### src/rtl/timing_pkg.sv
// Shared timing-path definitions used by the decoder, the timing queue and
// the timing control unit.
package timing_pkg;

  localparam int TRG_WORD_W         = 8;
  localparam int TIMING_QUEUE_DEPTH = 16;

  typedef logic [TRG_WORD_W-1:0] trg_word_t;

endpackage

### src/rtl/timing_queue_ctrl.sv
// Pointer, occupancy and status-flag control for the timing queue.
// Optional sticky overflow/underflow flags when TIMING_QUEUE_ERR_FLAGS_EN is defined.
module timing_queue_ctrl
  import timing_pkg::*;
#(
  parameter int  DEPTH     = TIMING_QUEUE_DEPTH,
  parameter int  AF_THRESH = DEPTH - 2,
  localparam int AW        = $clog2(DEPTH)
) (
  input  logic          clk,
  input  logic          rst,
  input  logic          wr_en,
  input  logic          re,
`ifdef TIMING_QUEUE_ERR_FLAGS_EN
  input  logic          err_clr,
  output logic          overflow,
  output logic          underflow,
`endif
  output logic          push,
  output logic [AW-1:0] wr_ptr,
  output logic [AW-1:0] rd_ptr,
  output logic [AW:0]   count,
  output logic          full,
  output logic          almost_full,
  output logic          fifo_empty
);

  localparam logic [AW:0] DEPTH_C = (AW+1)'(DEPTH);
  localparam logic [AW:0] AF_C    = (AW+1)'(AF_THRESH);

  logic        pop;
  logic [AW:0] next_count;

  // A pop frees a slot in the same cycle, so a full queue still accepts a write alongside it.
  assign pop  = re && !fifo_empty;
  assign push = wr_en && (!full || pop);

  always_comb begin
    next_count = count;
    case ({push, pop})
      2'b10:   next_count = count + 1'b1;
      2'b01:   next_count = count - 1'b1;
      default: next_count = count;
    endcase
  end

  // Flags are registered from next_count so they line up with the updated count.
  always_ff @(posedge clk or negedge rst) begin
    if (!rst) begin
      wr_ptr      <= '0;
      rd_ptr      <= '0;
      count       <= '0;
      fifo_empty  <= 1'b1;
      full        <= 1'b0;
      almost_full <= 1'b0;
    end else begin
      if (push) wr_ptr <= wr_ptr + 1'b1;
      if (pop)  rd_ptr <= rd_ptr + 1'b1;
      count       <= next_count;
      fifo_empty  <= (next_count == '0);
      full        <= (next_count == DEPTH_C);
      almost_full <= (next_count >= AF_C);
    end
  end

`ifdef TIMING_QUEUE_ERR_FLAGS_EN
  // Sticky error flags; a new event in the clearing cycle keeps the flag set.
  always_ff @(posedge clk or negedge rst) begin
    if (!rst) begin
      overflow  <= 1'b0;
      underflow <= 1'b0;
    end else begin
      if (wr_en && full && !re) overflow <= 1'b1;
      else if (err_clr)         overflow <= 1'b0;
      if (re && fifo_empty)     underflow <= 1'b1;
      else if (err_clr)         underflow <= 1'b0;
    end
  end
`endif

endmodule

### src/rtl/timing_queue_fifo.sv
// First-word-fall-through trigger-word queue between decoder and timing control unit.
// Defining TIMING_QUEUE_ERR_FLAGS_EN adds err_clr and sticky overflow/underflow ports.
module timing_queue_fifo
  import timing_pkg::*;
#(
  parameter int  DW        = TRG_WORD_W,
  parameter int  DEPTH     = TIMING_QUEUE_DEPTH,
  parameter int  AF_THRESH = DEPTH - 2,
  localparam int AW        = $clog2(DEPTH)
) (
  input  logic          clk,
  input  logic          rst,
  input  logic          wr_en,
  input  logic [DW-1:0] wr_data,
  output logic          full,
  output logic          almost_full,
  input  logic          re,
  output logic [DW-1:0] trg_wrd,
  output logic          fifo_empty,
`ifdef TIMING_QUEUE_ERR_FLAGS_EN
  input  logic          err_clr,
  output logic          overflow,
  output logic          underflow,
`endif
  output logic [AW:0]   count
);

  logic [DW-1:0] mem [DEPTH];
  logic [AW-1:0] wr_ptr;
  logic [AW-1:0] rd_ptr;
  logic          push;

  timing_queue_ctrl #(
    .DEPTH     (DEPTH),
    .AF_THRESH (AF_THRESH)
  ) u_ctrl (
    .clk         (clk),
    .rst         (rst),
    .wr_en       (wr_en),
    .re          (re),
`ifdef TIMING_QUEUE_ERR_FLAGS_EN
    .err_clr     (err_clr),
    .overflow    (overflow),
    .underflow   (underflow),
`endif
    .push        (push),
    .wr_ptr      (wr_ptr),
    .rd_ptr      (rd_ptr),
    .count       (count),
    .full        (full),
    .almost_full (almost_full),
    .fifo_empty  (fifo_empty)
  );

  // Storage is deliberately not reset; emptiness gates the read side instead.
  always_ff @(posedge clk) begin
    if (push) mem[wr_ptr] <= wr_data;
  end

  assign trg_wrd = fifo_empty ? '0 : mem[rd_ptr];

endmodule

### config.mk
export PLATFORM = ihp-sg13g2
export DESIGN_NAME = timing_queue_fifo
export DESIGN_NICKNAME = d
export VERILOG_FILES = /design/src/rtl/timing_pkg.sv /design/src/rtl/timing_queue_ctrl.sv /design/src/rtl/timing_queue_fifo.sv
export SDC_FILE = /design/constraint.sdc
export NUM_CORES = 1
export LEC_CHECK = 0
export BUFFER_PORTS_ARGS = -buffer_cell sg13g2_buf_2
export CORE_AREA = 18 18 188 191
export DETAILED_ROUTE_END_ITERATION = 6
export DIE_AREA = 0 0 206 209
export PLACE_DENSITY = 0.59
export SETUP_SLACK_MARGIN = 0.2
export SYNTH_ARGS = -nofsm -noshare
export SYNTH_HDL_FRONTEND = slang
export SYNTH_HIERARCHICAL = 1
export SYNTH_SLANG_ARGS = --single-unit
### constraint.sdc
create_clock -name clk -period 3 [get_ports clk]
set_input_delay 0.6 -clock clk [delete_from_list [all_inputs] [get_ports clk]]
set_output_delay 0.6 -clock clk [all_outputs]
set_load 0.05 [all_outputs]
Word-level counts from Yosys, hierarchy flattened --
Memories as Yosys holds them, arrays and structs flattened. Index checks and enable logic that the tools add are counted.
Cells by class: $add $sub $neg 4, magnitude comparators 1, equality and inequality tests 3, multiplexer cells 4, reductions and logical operators 6
Operators with widths (number):
- $pmux W5 S2 | 1
- $add A4 B1 Y4 const B | 2
- $mux W8 | 1
- $add A5 B1 Y5 const B | 1
- $eq A5 B5 Y1 const B | 1
- $ge A5 B4 Y1 const B | 1
- $logic_not A5 Y1 | 1
- $sub A5 B1 Y5 const B | 1
- $eq A2 B1 Y1 const B | 1
- $eq A2 B2 Y1 const B | 1
- $logic_and A1 B1 Y1 | 2
- $logic_not A1 Y1 | 2
- $mux W1 | 2
- $logic_or A1 B1 Y1 | 1
Storage, ports and cells: flip-flop bits (word level) 16, bits in writable memories 128, output and inout port bits 16, word-level logic and storage cells 25, memories 1
Memory list:
- mem | words 16, bits a word 8, read ports 1, clocked after memory_dff 0, wr ports 1, RTL line timing_queue_fifo.sv:28 | logic [DW-1:0] mem [DEPTH];

Depth between registers and ports, before layout --
Gate-level depths: netlist (run 1).
word-level depth 7, gate-level depth with buffers 7

Modules after synthesis --
The synthesis (run 1) kept the hierarchy.
Modules (own cells, without submodules):
- timing_queue_fifo | times used 1, cells each 391, area each 11332.5 um^2
- timing_queue_ctrl | times used 1, cells each 75, area each 1469.7 um^2

Worst setup path before layout (run 1) --
OpenSTA, ideal clock, no wires.
path type reg2out, start register u_ctrl.rd_ptr[2], end output trg_wrd[1], data arrival time 1.094 ns, data required time 2.400 ns, path slack 1.306 ns, stages on the path, launching flop included 6, buffers on the path 2, cell sequence dfrbpq_1 -> buf_16 -> buf_16 -> mux4_1 -> mux4_1 -> nor2b_1
On the way: cells in the longest elaborated chain, start to end 2
Ends and longest elaborated chain:
- from (decl) | RTL line timing_queue_ctrl.sv:21 | output logic [AW-1:0] rd_ptr,
- from (signal assigned) | RTL line timing_queue_ctrl.sv:58 | if (pop) rd_ptr <= rd_ptr + 1'b1;
- $mem_v2 Z16 W8
- $mux W8 | RTL line timing_queue_fifo.sv:60 | assign trg_wrd = fifo_empty ? '0 : mem[rd_ptr];
- to (decl) | RTL line timing_queue_fifo.sv:18 | output logic [DW-1:0] trg_wrd,
No other way between the ends.

Worst setup path in the final report (run 1) --
start register u_ctrl.rd_ptr[2], end output trg_wrd[5]
Same word-level chain as after synthesis.

==> load_flow_metrics.sql, run 1 <==
INSERT INTO impl_metrics (metric_group, metric, value, unit) VALUES
('layout', 'design_area', '0.01498', 'mm²'),
('sta', 'hold_viol', '0', ''),
('power', 'peakVddDrop', '7380', 'µV'),
('route', 'detailed_routing_iteration_count_for_the_pre_antenna_repair_pass', '4', ''),
('global_route', 'grt_util_all_layers', '6.816', '%'),
('layout', 'layout-drive-gt1-share', '14.45', '%'),
('setup_path', 'ff2ff_path_depth', '6', ''),
('synth', 'synth_largest_type_area_fraction', '55.10', '%'),
('floorplan', 'taps', '0', ''),
('route', 'drt-vias-per-instance', '5.885', ''),
('clock_tree', 'cts-buffers-inserted', '49', ''),
('run_status', 'run_status', 'finished, violations left', ''),
('synth', 'ys_seq_elements', '144', ''),
('setup_path', 'timing.reg2reg.setup_slack', '1.21', 'ns'),
('route', 'dr.first_iter.drc_count', '157', ''),
('min_path', 'hold_class', 'flop to flop', ''),
('min_path', 'hp-start', 'mem[14][6]$_DFFE_PP_', ''),
('power', 'power.combinational.fraction', '27.0', '%'),
('sta', 'drv_fanout', '1', ''),
('layout', 'areaGrowthSynthToFinish', '16.99', '%'),
('run_status', 'violations_in_the_final_reports', 'max-fanout violations', ''),
('synth', 'count_of_distinct_cell_types_in_the_synthesized_netlist', '35', ''),
('synth', 'yosysMostFrequentCell', 'sg13g2_dfrbpq_1', ''),
('sta', 'tightestPinTransition', '0.6893', 'ns'),
('power', 'p_seq_share', '47.7', '%'),
('setup_path', 'crit-reg2reg-capture', 'mem[5][7]$_DFFE_PP_', ''),
('clock_tree', 'ctsResizeCount', '0', ''),
('clock_tree', 'worst_skew_pair.late_latency', '0.37', 'ns'),
('sta', 'timing.final.max_slew_violations', '0', ''),
('floorplan', 'core_area', '0.02882', 'mm²'),
('clock_tree', 'cts.path.max_buffers', '3', ''),
('synth', 'synth_flop_cell', 'sg13g2_dfrbpq_1', ''),
('layout', 'diodes', '0', ''),
('setup_path', 'timing.critical_path.arrival', '1.82', 'ns'),
('floorplan', 'die-width', '206', 'µm'),
('floorplan', 'placementRows', '45', ''),
('placement', 'gp_congestion', '0.4835', ''),
('min_path', 'hold-path-cell-count', '1', ''),
('setup_path', 'crit_type', 'flop to primary output', ''),
('clock_tree', 'tritoncts', 'done', ''),
('power', 'leakage_power', '975.7', 'nW'),
('setup_path', 'crit-reg2reg-launch', 'u_ctrl/fifo_empty$_DFF_PN1_', ''),
('global_route', 'grt_max_degree', '17', ''),
('job', 'maxCapViolCount', '0', ''),
('floorplan', 'floorplan.io_pins', '28', ''),
('clock_tree', 'clk_root_buffer_cell', 'sg13g2_buf_8', ''),
('power', 'total_switching_power', '0.002165', 'W'),
('synth', 'synth-seq-area-share', '55.10', '%'),
('layout', 'final.fill_count', '1501', ''),
('floorplan', 'dieArea', '0.04305', 'mm²'),
('clock_tree', 'clock_tree.htree_level_count', '5', ''),
('placement', 'hpwl', '15040', 'µm'),
('sta', 'min_period', '2.425', 'ns'),
('synth', 'netlist_top_cells_count', '144 x sg13g2_dfrbpq_1, 138 x sg13g2_mux2_1, 34 x sg13g2_mux4_1', ''),
('clock_tree', 'post_cts_hold_buffer_count', '0', ''),
('power', 'power_report.internal_total', '0.006832', 'W'),
('global_route', 'grt_antenna_before_repair', '0', ''),
('route', 'drcViolationCount', '0', ''),
('global_route', 'grt.overflow.total', '0', ''),
('floorplan', 'starting_density_of_the_core', '44.42', '%'),
('clock_tree', 'cts_setup_buffers', '0', ''),
('sta', 'finalCritPeriodShare', '80.82', '%'),
('clock_tree', 'clk_transition_reported_paths', '0.02', 'ns'),
('route', 'detail-route-antenna-nets', '0', ''),
('setup_path', 'cp-end-kind', 'primary output', ''),
('route', 'finalWirelength', '21450', 'µm'),
('route', 'routedLengthmetal2', '11800', 'µm'),
('placement', 'numPortBuffers', '27', ''),
('sta', 'max_freq', '412.4', 'MHz'),
('synth', 'synth_top_cell_by_area', 'sg13g2_dfrbpq_1', ''),
('route', 'vias', '3990', '');
-- flip-flops by register name, indices dropped and copies added, names as in the netlist --
signal	cells
mem	128
u_ctrl/count	5
u_ctrl/rd_ptr	4
u_ctrl/wr_ptr	4
u_ctrl/almost_full	1
u_ctrl/fifo_empty	1
u_ctrl/full	1
-- cell type report --
cell class | instances | area [µm²] | area share (%)
Inverter | 8 | 43.55 | 0.2907
Multi-Input combinational cell | 266 | 4823 | 32.20
Sequential cell | 144 | 7054 | 47.10
Clock buffer | 49 | 1504 | 10.04
Tie cell | 128 | 929.0 | 6.202
Timing Repair Buffer | 67 | 537.1 | 3.586
Clock inverter | 16 | 87.09 | 0.5815
-- metrics by stage --
stage	power, W	std cells	hold WS, ns	setup slack [ns]
floorplan	0.006358	593	0.2630	1.306
global placement	0.006723	613	0.3086	0.8150
detailed placement	0.006757	613	0.3095	0.7446
CTS	0.009066	678	0.3177	0.5617
global route	0.009382	678	0.3244	0.4964
finish	0.008999	678	0.3159	0.5755
-- metal layers --
metal	share of wire, %	global-route usage (%)
Metal2	55	16.92
Metal3	44	10.92
Metal4	0.54	0
Metal5	0	0
-- critical path: stages, from the launching register on --
cell             delay (ns)
sg13g2_dfrbpq_1        0.29
sg13g2_buf_1           0.37
sg13g2_mux4_1          0.33
sg13g2_mux4_1          0.22
sg13g2_nor2b_1         0.09
sg13g2_buf_2           0.15
-- logic make-up after synthesis --
| family | count (synthesis) | share of synthesized area (%) |
|---|---|---|
| AOI/OAI and AO/OA | 18 | 1.501 |
| and+or+nand+nor | 63 | 5.017 |
| DFF | 144 | 55.10 |
| xor gates and xnor gates | 13 | 1.474 |
| muxes | 172 | 29.68 |
| other | 1 | 0.05669 |
| buffers and inverters | 55 | 7.171 |
-- layout by cell type, fill, tap and decap left out, types with 2 or more instances in the layout --
cell type,Yosys,layout
sg13g2_nor2_2,5,5
sg13g2_nand2b_2,3,3
sg13g2_a21oi_1,6,6
sg13g2_nand2b_1,2,2
sg13g2_o21ai_1,2,2
sg13g2_a21o_1,2,2
sg13g2_tiehi,1,128
sg13g2_nand3_1,8,8
sg13g2_nand2_1,9,9
sg13g2_xnor2_1,10,10
sg13g2_a22oi_1,6,6
sg13g2_and2_1,2,2
sg13g2_buf_16,4,16
sg13g2_buf_2,1,28
sg13g2_nor2_1,10,10
sg13g2_mux2_1,138,138
sg13g2_nor3_1,2,2
sg13g2_buf_8,21,33
sg13g2_nand2_2,2,2
sg13g2_xor2_1,3,3
sg13g2_nor3_2,7,7
sg13g2_mux4_1,34,34
sg13g2_nor2b_1,4,4
sg13g2_inv_1,8,24
sg13g2_nor2b_2,2,2
sg13g2_buf_1,16,39
sg13g2_dfrbpq_1,144,144
sg13g2_nand4_1,3,3
-- worst max path at each step --
stage	startpoint	end	slack [ns]	cells after the start
2_1_floorplan	u_ctrl/rd_ptr[2]$_DFFE_PN0P_	trg_wrd[1]	1.31	5
3_3_place_gp	re	mem[5][1]$_DFFE_PP_	0.81	7
3_5_place_dp	re	mem[5][7]$_DFFE_PP_	0.74	7
4_1_cts	u_ctrl/rd_ptr[2]$_DFFE_PN0P_	trg_wrd[5]	0.56	5
5_1_grt	u_ctrl/rd_ptr[2]$_DFFE_PN0P_	trg_wrd[5]	0.50	5
6_report	u_ctrl/rd_ptr[2]$_DFFE_PN0P_	trg_wrd[5]	0.58	5
-- power by group through the flow --
stage	Sequential [W]	Clock, W	Combinational [W]
finish	0.00429	0.00228	0.00243
global route	0.00437	0.00241	0.00260
CTS	0.00430	0.00231	0.00246
detailed placement	0.00431	0	0.00244
global placement	0.00429	0	0.00243
floorplan	0.00421	0	0.00215
No activity file was read; power rests on OpenSTA's default activity.
==> inputs of run 2 (changes only) <==
clock period = 2.4 ns   (was 3 ns; I/O delays follow)
==> run 2 against run 1 <==
Compared with the run above:
- the flow still finishes with violations (max-fanout violations)
- sequential share of layout area is 0.33 points lower
- power rose by 25%
- combinational power is 26% higher
- sequential power rose by 25%
- clock skew is 0.0039 ns higher
- critical path depth unchanged
- final cell count grew 1.2%
- core utilization up 0.38 points
- register-to-register slack worse by 0.47 ns
- worst setup slack lost 0.22 ns
- critical endpoint is now trg_wrd[0]
- largest power group unchanged
==> load_flow_metrics.sql, run 2 (synthesized netlist as in run 1, its figures left out) <==
INSERT INTO impl_metrics (metric_group, metric, value, unit) VALUES
('setup_path', 'crit_path_start_kind', 'flop', ''),
('placement', 'total_placed_cells_including_tap_cells', '621', ''),
('placement', 'numPortBuffers', '27', ''),
('power', 'total_power', '0.01128', 'W'),
('sta', 'min_period', '2.041', 'ns'),
('run_status', 'run_status', 'finished, violations left', ''),
('clock_tree', 'clock_tree.htree_level_count', '5', ''),
('route', 'drcViolationCount', '0', ''),
('clock_tree', 'clk_transition_reported_paths', '0.03', 'ns'),
('global_route', 'grt_antenna_before_repair', '0', ''),
('global_route', 'grt_first_pass_wirelength', '33410', 'µm'),
('sta', 'drv_fanout', '1', ''),
('floorplan', 'taps', '0', ''),
('clock_tree', 'worst_skew_pair.late_latency', '0.37', 'ns'),
('layout', 'registers.top_by_ff_count', 'mem', ''),
('power', 'total_switching_power', '0.002712', 'W'),
('clock_tree', 'number_of_clock_sinks', '144', ''),
('sta', 'finalCritPeriodShare', '85.04', '%'),
('route', 'dr.first_iter.drc_count', '229', ''),
('layout', 'largestRegisters', 'mem x128, u_ctrl/count x5', ''),
('layout', 'layout-drive-gt1-share', '15.45', '%'),
('placement', 'dp_slack', '0.3882', 'ns'),
('floorplan', 'core_area', '0.02882', 'mm²'),
('setup_path', 'cp-end-kind', 'primary output', ''),
('placement', 'gp_congestion', '0.4834', ''),
('setup_path', 'cp_slowest_stage_delay', '0.36', 'ns'),
('clock_tree', 'post_cts_hold_buffer_count', '0', ''),
('clock_tree', 'tritoncts', 'done', ''),
('layout', 'final.fill_count', '1540', ''),
('route', 'drt-vias-per-instance', '5.924', ''),
('sta', 'post-route-worst-setup-slack', '0.3592', 'ns'),
('route', 'post_drt_wl_per_cell', '31.18', 'µm'),
('route', 'finalWirelength', '21390', 'µm'),
('route', 'routedLengthmetal2', '11910', 'µm'),
('floorplan', 'die-width', '206', 'µm'),
('layout', 'final_nets', '684', ''),
('sta', 'hold_viol', '0', ''),
('sta', 'tightestPinTransition', '0.5632', 'ns'),
('setup_path', 'critPathTopFamily', 'simple AND/OR/NAND/NOR gates', ''),
('floorplan', 'placementRows', '45', ''),
('route', 'routed-wl-metal4', '184', 'µm'),
('power', 'power_frac_clock', '25.3', '%'),
('power', 'peakVddDrop', '6022', 'µV'),
('layout', 'diodes', '0', ''),
('route', 'detail-route-antenna-nets', '0', ''),
('route', 'detailed_routing_iteration_count_for_the_pre_antenna_repair_pass', '4', ''),
('sta', 'max_freq', '490.0', 'MHz'),
('setup_path', 'timing.critical_path.arrival', '1.56', 'ns'),
('setup_path', 'crit_buf_inv', '1', ''),
('route', 'metal3_wirelength', '9297', 'µm'),
('clock_tree', 'cts_setup_buffers', '0', ''),
('clock_tree', 'cts.path.max_buffers', '3', ''),
('floorplan', 'starting_density_of_the_core', '44.42', '%'),
('clock_tree', 'cts-buffers-inserted', '49', ''),
('layout', 'layout.cells.most_common', 'sg13g2_dfrbpq_1', ''),
('setup_path', 'crit_type', 'flop to primary output', ''),
('sta', 'clock-skew-final', '0.009088', 'ns'),
('power', 'netSwitchingFraction', '24.03', '%'),
('power', 'power.density_cell_area', '747.9', 'mW/mm²'),
('power', 'power_report.internal_total', '0.008571', 'W'),
('power', 'power.combinational.fraction', '27.1', '%'),
('global_route', 'grt_max_degree', '17', ''),
('setup_path', 'crit_required', '1.92', 'ns'),
('setup_path', 'timing.critical_path.fanout_max', '8', ''),
('sta', 'final.hold.worst_slack', '0.2998', 'ns'),
('global_route', 'grt.overflow.total', '0', ''),
('power', 'p_seq_share', '47.5', '%'),
('layout', 'largest_register_ffs', '128', ''),
('global_route', 'grt_util_all_layers', '6.964', '%'),
('clock_tree', 'clk_root_buffer_cell', 'sg13g2_buf_8', ''),
('layout', 'multiInputGateArea', '0.004826', 'mm²'),
('setup_path', 'cells_traversed_along_the_worst_timing_path', 'nor2b_2 > nor2b_1 > a22oi_1 > nand3_1 > buf_2', ''),
('sta', 'timing.final.max_slew_violations', '0', ''),
('power', 'leakage_power', '962.5', 'nW'),
('placement', 'hpwl', '15090', 'µm'),
('setup_path', 'slowest_cp_cell', 'sg13g2_dfrbpq_1', ''),
('sta', 'slew-limit-headroom', '77.54', '%'),
('floorplan', 'dieArea', '0.04305', 'mm²'),
('layout', 'layout_common_cells', '143 x sg13g2_dfrbpq_1, 138 x sg13g2_mux2_1, 128 x sg13g2_tiehi', ''),
('layout', 'seqCellArea', '0.007056', 'mm²'),
('layout', 'areaGrowthSynthToFinish', '17.84', '%'),
('floorplan', 'fp.dieH', '209', 'µm'),
('sta', 'final.setup.tns', '0', 'ns'),
('route', 'vias', '4064', ''),
('min_path', 'hold_class', 'input pin to asynchronous set/reset pin', ''),
('run_status', 'violations_in_the_final_reports', 'max-fanout violations', ''),
('global_route', 'first_global_vias', '4553', ''),
('job', 'maxCapViolCount', '0', ''),
('sta', 'rsz_0062_raised_after_global_routing', 'false', ''),
('sta', 'setup-violations-final', '0', ''),
('floorplan', 'floorplan.io_pins', '28', ''),
('layout', 'layout.cells.non_filler', '686', '');
-- run 2: stage by stage --
| stage | cell area [µm²] | utilization, % |
|---|---|---|
| floorplan | 13720 | - |
| global placement | 13480 | 46.78 |
| detailed placement | 13480 | 46.78 |
| CTS | 15070 | 52.30 |
| global route | 15090 | 52.35 |
| finish | 15090 | 52.35 |
-- run 2: power groups by stage --
stage | Combinational, W | Clock [W] | Sequential, W
final | 0.00306 | 0.00286 | 0.00536
after floorplan | 0.00269 | 0 | 0.00526
after global placement | 0.00304 | 0 | 0.00538
after detailed placement | 0.00306 | 0 | 0.00540
after CTS | 0.00309 | 0.00289 | 0.00538
after global routing | 0.00328 | 0.00301 | 0.00547
-- run 2: final cells by class --
cell class / count / share of cell area (%)
Sequential cell: 144 / 46.77
Multi-Input combinational cell: 266 / 31.99
Clock buffer: 49 / 9.970
Tie cell: 128 / 6.158
Timing Repair Buffer: 75 / 4.245
Clock inverter: 16 / 0.5773
Inverter: 8 / 0.2886
-- run 2: repair_timing --
item,4_1_cts,5_1_grt
endpoints found under the setup margin,0,7
endpoints found under the hold margin,0,0
resized for setup,0,4
-- run 2: final timing paths --
path | from | end | slack (ns) | depth (start not counted)
max | u_ctrl/rd_ptr[1]$_DFFE_PN0P_ | trg_wrd[0] | 0.36 | 5
min in group clk | wr_data[1] | mem[10][1]$_DFFE_PP_ | 0.31 | 2
max reg2reg | u_ctrl/fifo_empty$_DFF_PN1_ | mem[1][1]$_DFFE_PP_ | 0.74 | 6
min | rst | u_ctrl/almost_full$_DFF_PN0_ | 0.30 | 1
min reg2reg | mem[12][7]$_DFFE_PP_ | mem[12][7]$_DFFE_PP_ | 0.31 | 1
max in group asynchronous | rst | u_ctrl/rd_ptr[3]$_DFFE_PN0P_ | 1.55 | 3
-- run 2: worst reg2reg max path, stage delays in order, from the launching register on --
cell	delay, ns
sg13g2_dfrbpq_1	0.21
sg13g2_nand2_2	0.12
sg13g2_a21oi_2	0.17
sg13g2_nor2b_2	0.17
sg13g2_nand2_2	0.11
sg13g2_nor3_2	0.47
sg13g2_mux2_1	0.27
-- run 2: metal layers --
layer   vias up  GRT usage (%)  share of wire [%]
Metal1     2142              -                  -
Metal2     1900          17.67                 56
Metal3       22          10.85                 43
Metal4        0              0               0.86
Metal5        -              0                  0
==> inputs of run 3 (changes only) <==
==> constraint.sdc (replaced) <==
create_clock -name clk -period 2.4 [get_ports clk]
set_input_delay 0.48 -clock clk [delete_from_list [all_inputs] [get_ports clk]]
set_output_delay 0.48 -clock clk [all_outputs]
set_load 0.1 [all_outputs]
==> run 3 against run 2 <==
Compared with the run above:
- the flow still finishes with violations (max-fanout violations)
- critical path type unchanged
- worst setup slack got worse by 0.041 ns
- sequential share of layout area decreased by 0.45 points
- hold slack better by 0.012 ns
- sequential power about the same
- clock power about the same
- register-to-register slack is essentially flat
- cell area rose by 1.0%
- first-iteration DRC count down 24%
- clock skew increased by 0.010 ns
==> load_flow_metrics.sql, run 3 (synthesized netlist as in run 1, its figures left out) <==
INSERT INTO impl_metrics (metric_group, metric, value, unit) VALUES
('setup_path', 'crit-reg2reg-capture', 'mem[0][7]$_DFFE_PP_', ''),
('placement', 'gp_congestion', '0.4868', ''),
('layout', 'design_area', '0.01524', 'mm²'),
('clock_tree', 'worst_skew_pair.late_latency', '0.38', 'ns'),
('clock_tree', 'cts-buffers-inserted', '49', ''),
('layout', 'registers.top_by_ff_count', 'mem', ''),
('setup_path', 'cp_num_cells', '6', ''),
('setup_path', 'crit_path_to', 'trg_wrd[0]', ''),
('setup_path', 'ff2ff_path_depth', '6', ''),
('global_route', 'grt_antenna_before_repair', '0', ''),
('setup_path', 'critPathTopFamily', 'buffers and inverters', ''),
('setup_path', 'crit_buf_inv', '3', ''),
('global_route', 'grt_max_degree', '17', ''),
('layout', 'diodes', '0', ''),
('floorplan', 'fp.dieH', '209', 'µm'),
('layout', 'layout-drive-gt1-share', '15.67', '%'),
('clock_tree', 'cts_setup_buffers', '0', ''),
('placement', 'numPortBuffers', '27', ''),
('clock_tree', 'clk_root_buffer_cell', 'sg13g2_buf_8', ''),
('run_status', 'run_status', 'finished, violations left', ''),
('floorplan', 'floorplan.io_pins', '28', ''),
('sta', 'setup-violations-final', '0', ''),
('clock_tree', 'clock_tree.htree_level_count', '5', ''),
('setup_path', 'cp-end-kind', 'primary output', ''),
('placement', 'dpl_cell_area', '0.01361', 'mm²'),
('global_route', 'grt.overflow.total', '0', ''),
('global_route', 'grt_first_pass_wirelength', '32630', 'µm'),
('power', 'total_power', '0.01195', 'W'),
('layout', 'layout.cells.most_common', 'sg13g2_dfrbpq_1', ''),
('sta', 'min_period', '2.082', 'ns'),
('floorplan', 'dieArea', '0.04305', 'mm²'),
('job', 'maxCapViolCount', '0', ''),
('run_status', 'violations_in_the_final_reports', 'max-fanout violations', ''),
('clock_tree', 'tritoncts', 'done', ''),
('layout', 'final_nets', '687', ''),
('floorplan', 'starting_density_of_the_core', '44.42', '%'),
('placement', 'dp_slack', '0.3473', 'ns'),
('route', 'vias', '4006', ''),
('setup_path', 'crit-reg2reg-launch', 'u_ctrl/fifo_empty$_DFF_PN1_', ''),
('route', 'drt-vias-per-instance', '5.814', ''),
('route', 'dr.first_iter.drc_count', '174', ''),
('min_path', 'hold_class', 'input pin to asynchronous set/reset pin', ''),
('route', 'finalWirelength', '21400', 'µm'),
('setup_path', 'setup.worst_path.start', 'u_ctrl/rd_ptr[0]$_DFFE_PN0P_', ''),
('sta', 'final.hold.worst_slack', '0.3119', 'ns'),
('global_route', 'grt_util_all_layers', '6.818', '%'),
('setup_path', 'most_prevalent_standard_cell_on_the_critical_path', 'sg13g2_buf_1', ''),
('power', 'peakVddDrop', '9817', 'µV'),
('setup_path', 'slowest_cp_cell', 'sg13g2_dfrbpq_2', ''),
('sta', 'hold_viol', '0', ''),
('global_route', 'first_global_vias', '4412', ''),
('layout', 'areaGrowthSynthToFinish', '19.05', '%'),
('route', 'post_drt_wl_per_cell', '31.06', 'µm'),
('layout', 'largestRegisters', 'mem x128, u_ctrl/count x5', ''),
('floorplan', 'core_area', '0.02882', 'mm²'),
('setup_path', 'timing.reg2reg.setup_slack', '0.74', 'ns'),
('sta', 'clock-skew-final', '0.01920', 'ns'),
('setup_path', 'crit_type', 'flop to primary output', ''),
('setup_path', 'timing.critical_path.fanout_max', '8', ''),
('clock_tree', 'number_of_clock_sinks', '144', ''),
('route', 'detailed_routing_iteration_count_for_the_pre_antenna_repair_pass', '4', ''),
('setup_path', 'crit_path_start_kind', 'flop', ''),
('route', 'drcViolationCount', '0', ''),
('layout', 'largest_register_ffs', '128', ''),
('power', 'leakage_power', '961.9', 'nW'),
('setup_path', 'timing.critical_path.arrival', '1.60', 'ns'),
('sta', 'finalCritPeriodShare', '86.75', '%'),
('setup_path', 'crit_required', '1.92', 'ns'),
('sta', 'drv_fanout', '1', ''),
('floorplan', 'placementRows', '45', ''),
('setup_path', 'cells_traversed_along_the_worst_timing_path', 'buf_1 > buf_1 > nor2b_1 > a22oi_1 > nand3_1 > buf_16', ''),
('power', 'power.density_cell_area', '784.0', 'mW/mm²'),
('sta', 'slew-limit-headroom', '77.82', '%'),
('clock_tree', 'cts.path.max_buffers', '3', ''),
('floorplan', 'taps', '0', ''),
('sta', 'timing.final.max_slew_violations', '0', ''),
('layout', 'layout_common_cells', '141 x sg13g2_dfrbpq_1, 138 x sg13g2_mux2_1, 128 x sg13g2_tiehi', ''),
('route', 'detail-route-antenna-nets', '0', ''),
('sta', 'max_freq', '480.3', 'MHz'),
('setup_path', 'cp_slowest_stage_delay', '0.27', 'ns'),
('clock_tree', 'clk_transition_reported_paths', '0.03', 'ns'),
('sta', 'tightestPinTransition', '0.5563', 'ns'),
('sta', 'post-route-worst-setup-slack', '0.3180', 'ns'),
('floorplan', 'die-width', '206', 'µm'),
('sta', 'rsz_0062_raised_after_global_routing', 'true', ''),
('sta', 'final.setup.tns', '0', 'ns'),
('placement', 'hpwl', '15100', 'µm');
[run 3: how the worst min path moves through the flow]
stage	startpoint	to	slack (ns)	cells past startpoint
CTS	rst	u_ctrl/almost_full$_DFF_PN0_	0.29	1
detailed placement	mem[10][3]$_DFFE_PP_	mem[10][3]$_DFFE_PP_	0.31	1
floorplan	u_ctrl/rd_ptr[3]$_DFFE_PN0P_	u_ctrl/rd_ptr[3]$_DFFE_PN0P_	0.26	1
global route	wr_data[2]	mem[15][2]$_DFFE_PP_	0.30	2
global placement	mem[14][6]$_DFFE_PP_	mem[14][6]$_DFFE_PP_	0.31	1
finish	rst	u_ctrl/almost_full$_DFF_PN0_	0.31	1
[run 3: metal layers]
metal	up-vias	global-route usage, %	wire length (µm)
Metal5	-	0	0
Metal4	0	0	196
Metal3	24	11.28	9598
Metal2	1846	16.48	11600
Metal1	2136	-	-
[run 3: worst reg2reg max path, stage delays in order (launching register included)]
cell	delay [ns]
sg13g2_dfrbpq_1	0.21
sg13g2_nand2_2	0.12
sg13g2_a21oi_2	0.19
sg13g2_nor2b_2	0.19
sg13g2_nand2b_2	0.12
sg13g2_nor3_2	0.46
sg13g2_mux2_1	0.26
[run 3: stage by stage]
step           std cells  util (%)
2_1_floorplan        593         -
6_report             689     52.88
5_1_grt              689     52.88
3_5_place_dp         624     47.21
4_1_cts              689     52.82
3_3_place_gp         624     47.21
[run 3: layout make-up]
type	count	area (µm²)
clock buffers	49	1504
clock inverters	16	87.09
fillers	1506	13580
inverters	8	43.55
multi-input cells	266	4823
flip-flops and latches	144	7060
tie cells	128	929.0
repair buffers	78	794.7
[run 3: repair_timing]
| item | 4_1_cts | 5_1_grt |
|---|---|---|
| pin swaps | 0 | 0 |
| setup endpoints to repair | 6 | 8 |
| hold buffers | 0 | 0 |
| resized for setup | 6 | 4 |
[run 3: power by group]
group / switching [W] / internal [W] / total (W)
Sequential: 0.000529 / 0.00486 / 0.00539
Clock: 0.000873 / 0.00199 / 0.00287
Combinational: 0.00174 / 0.00196 / 0.00369
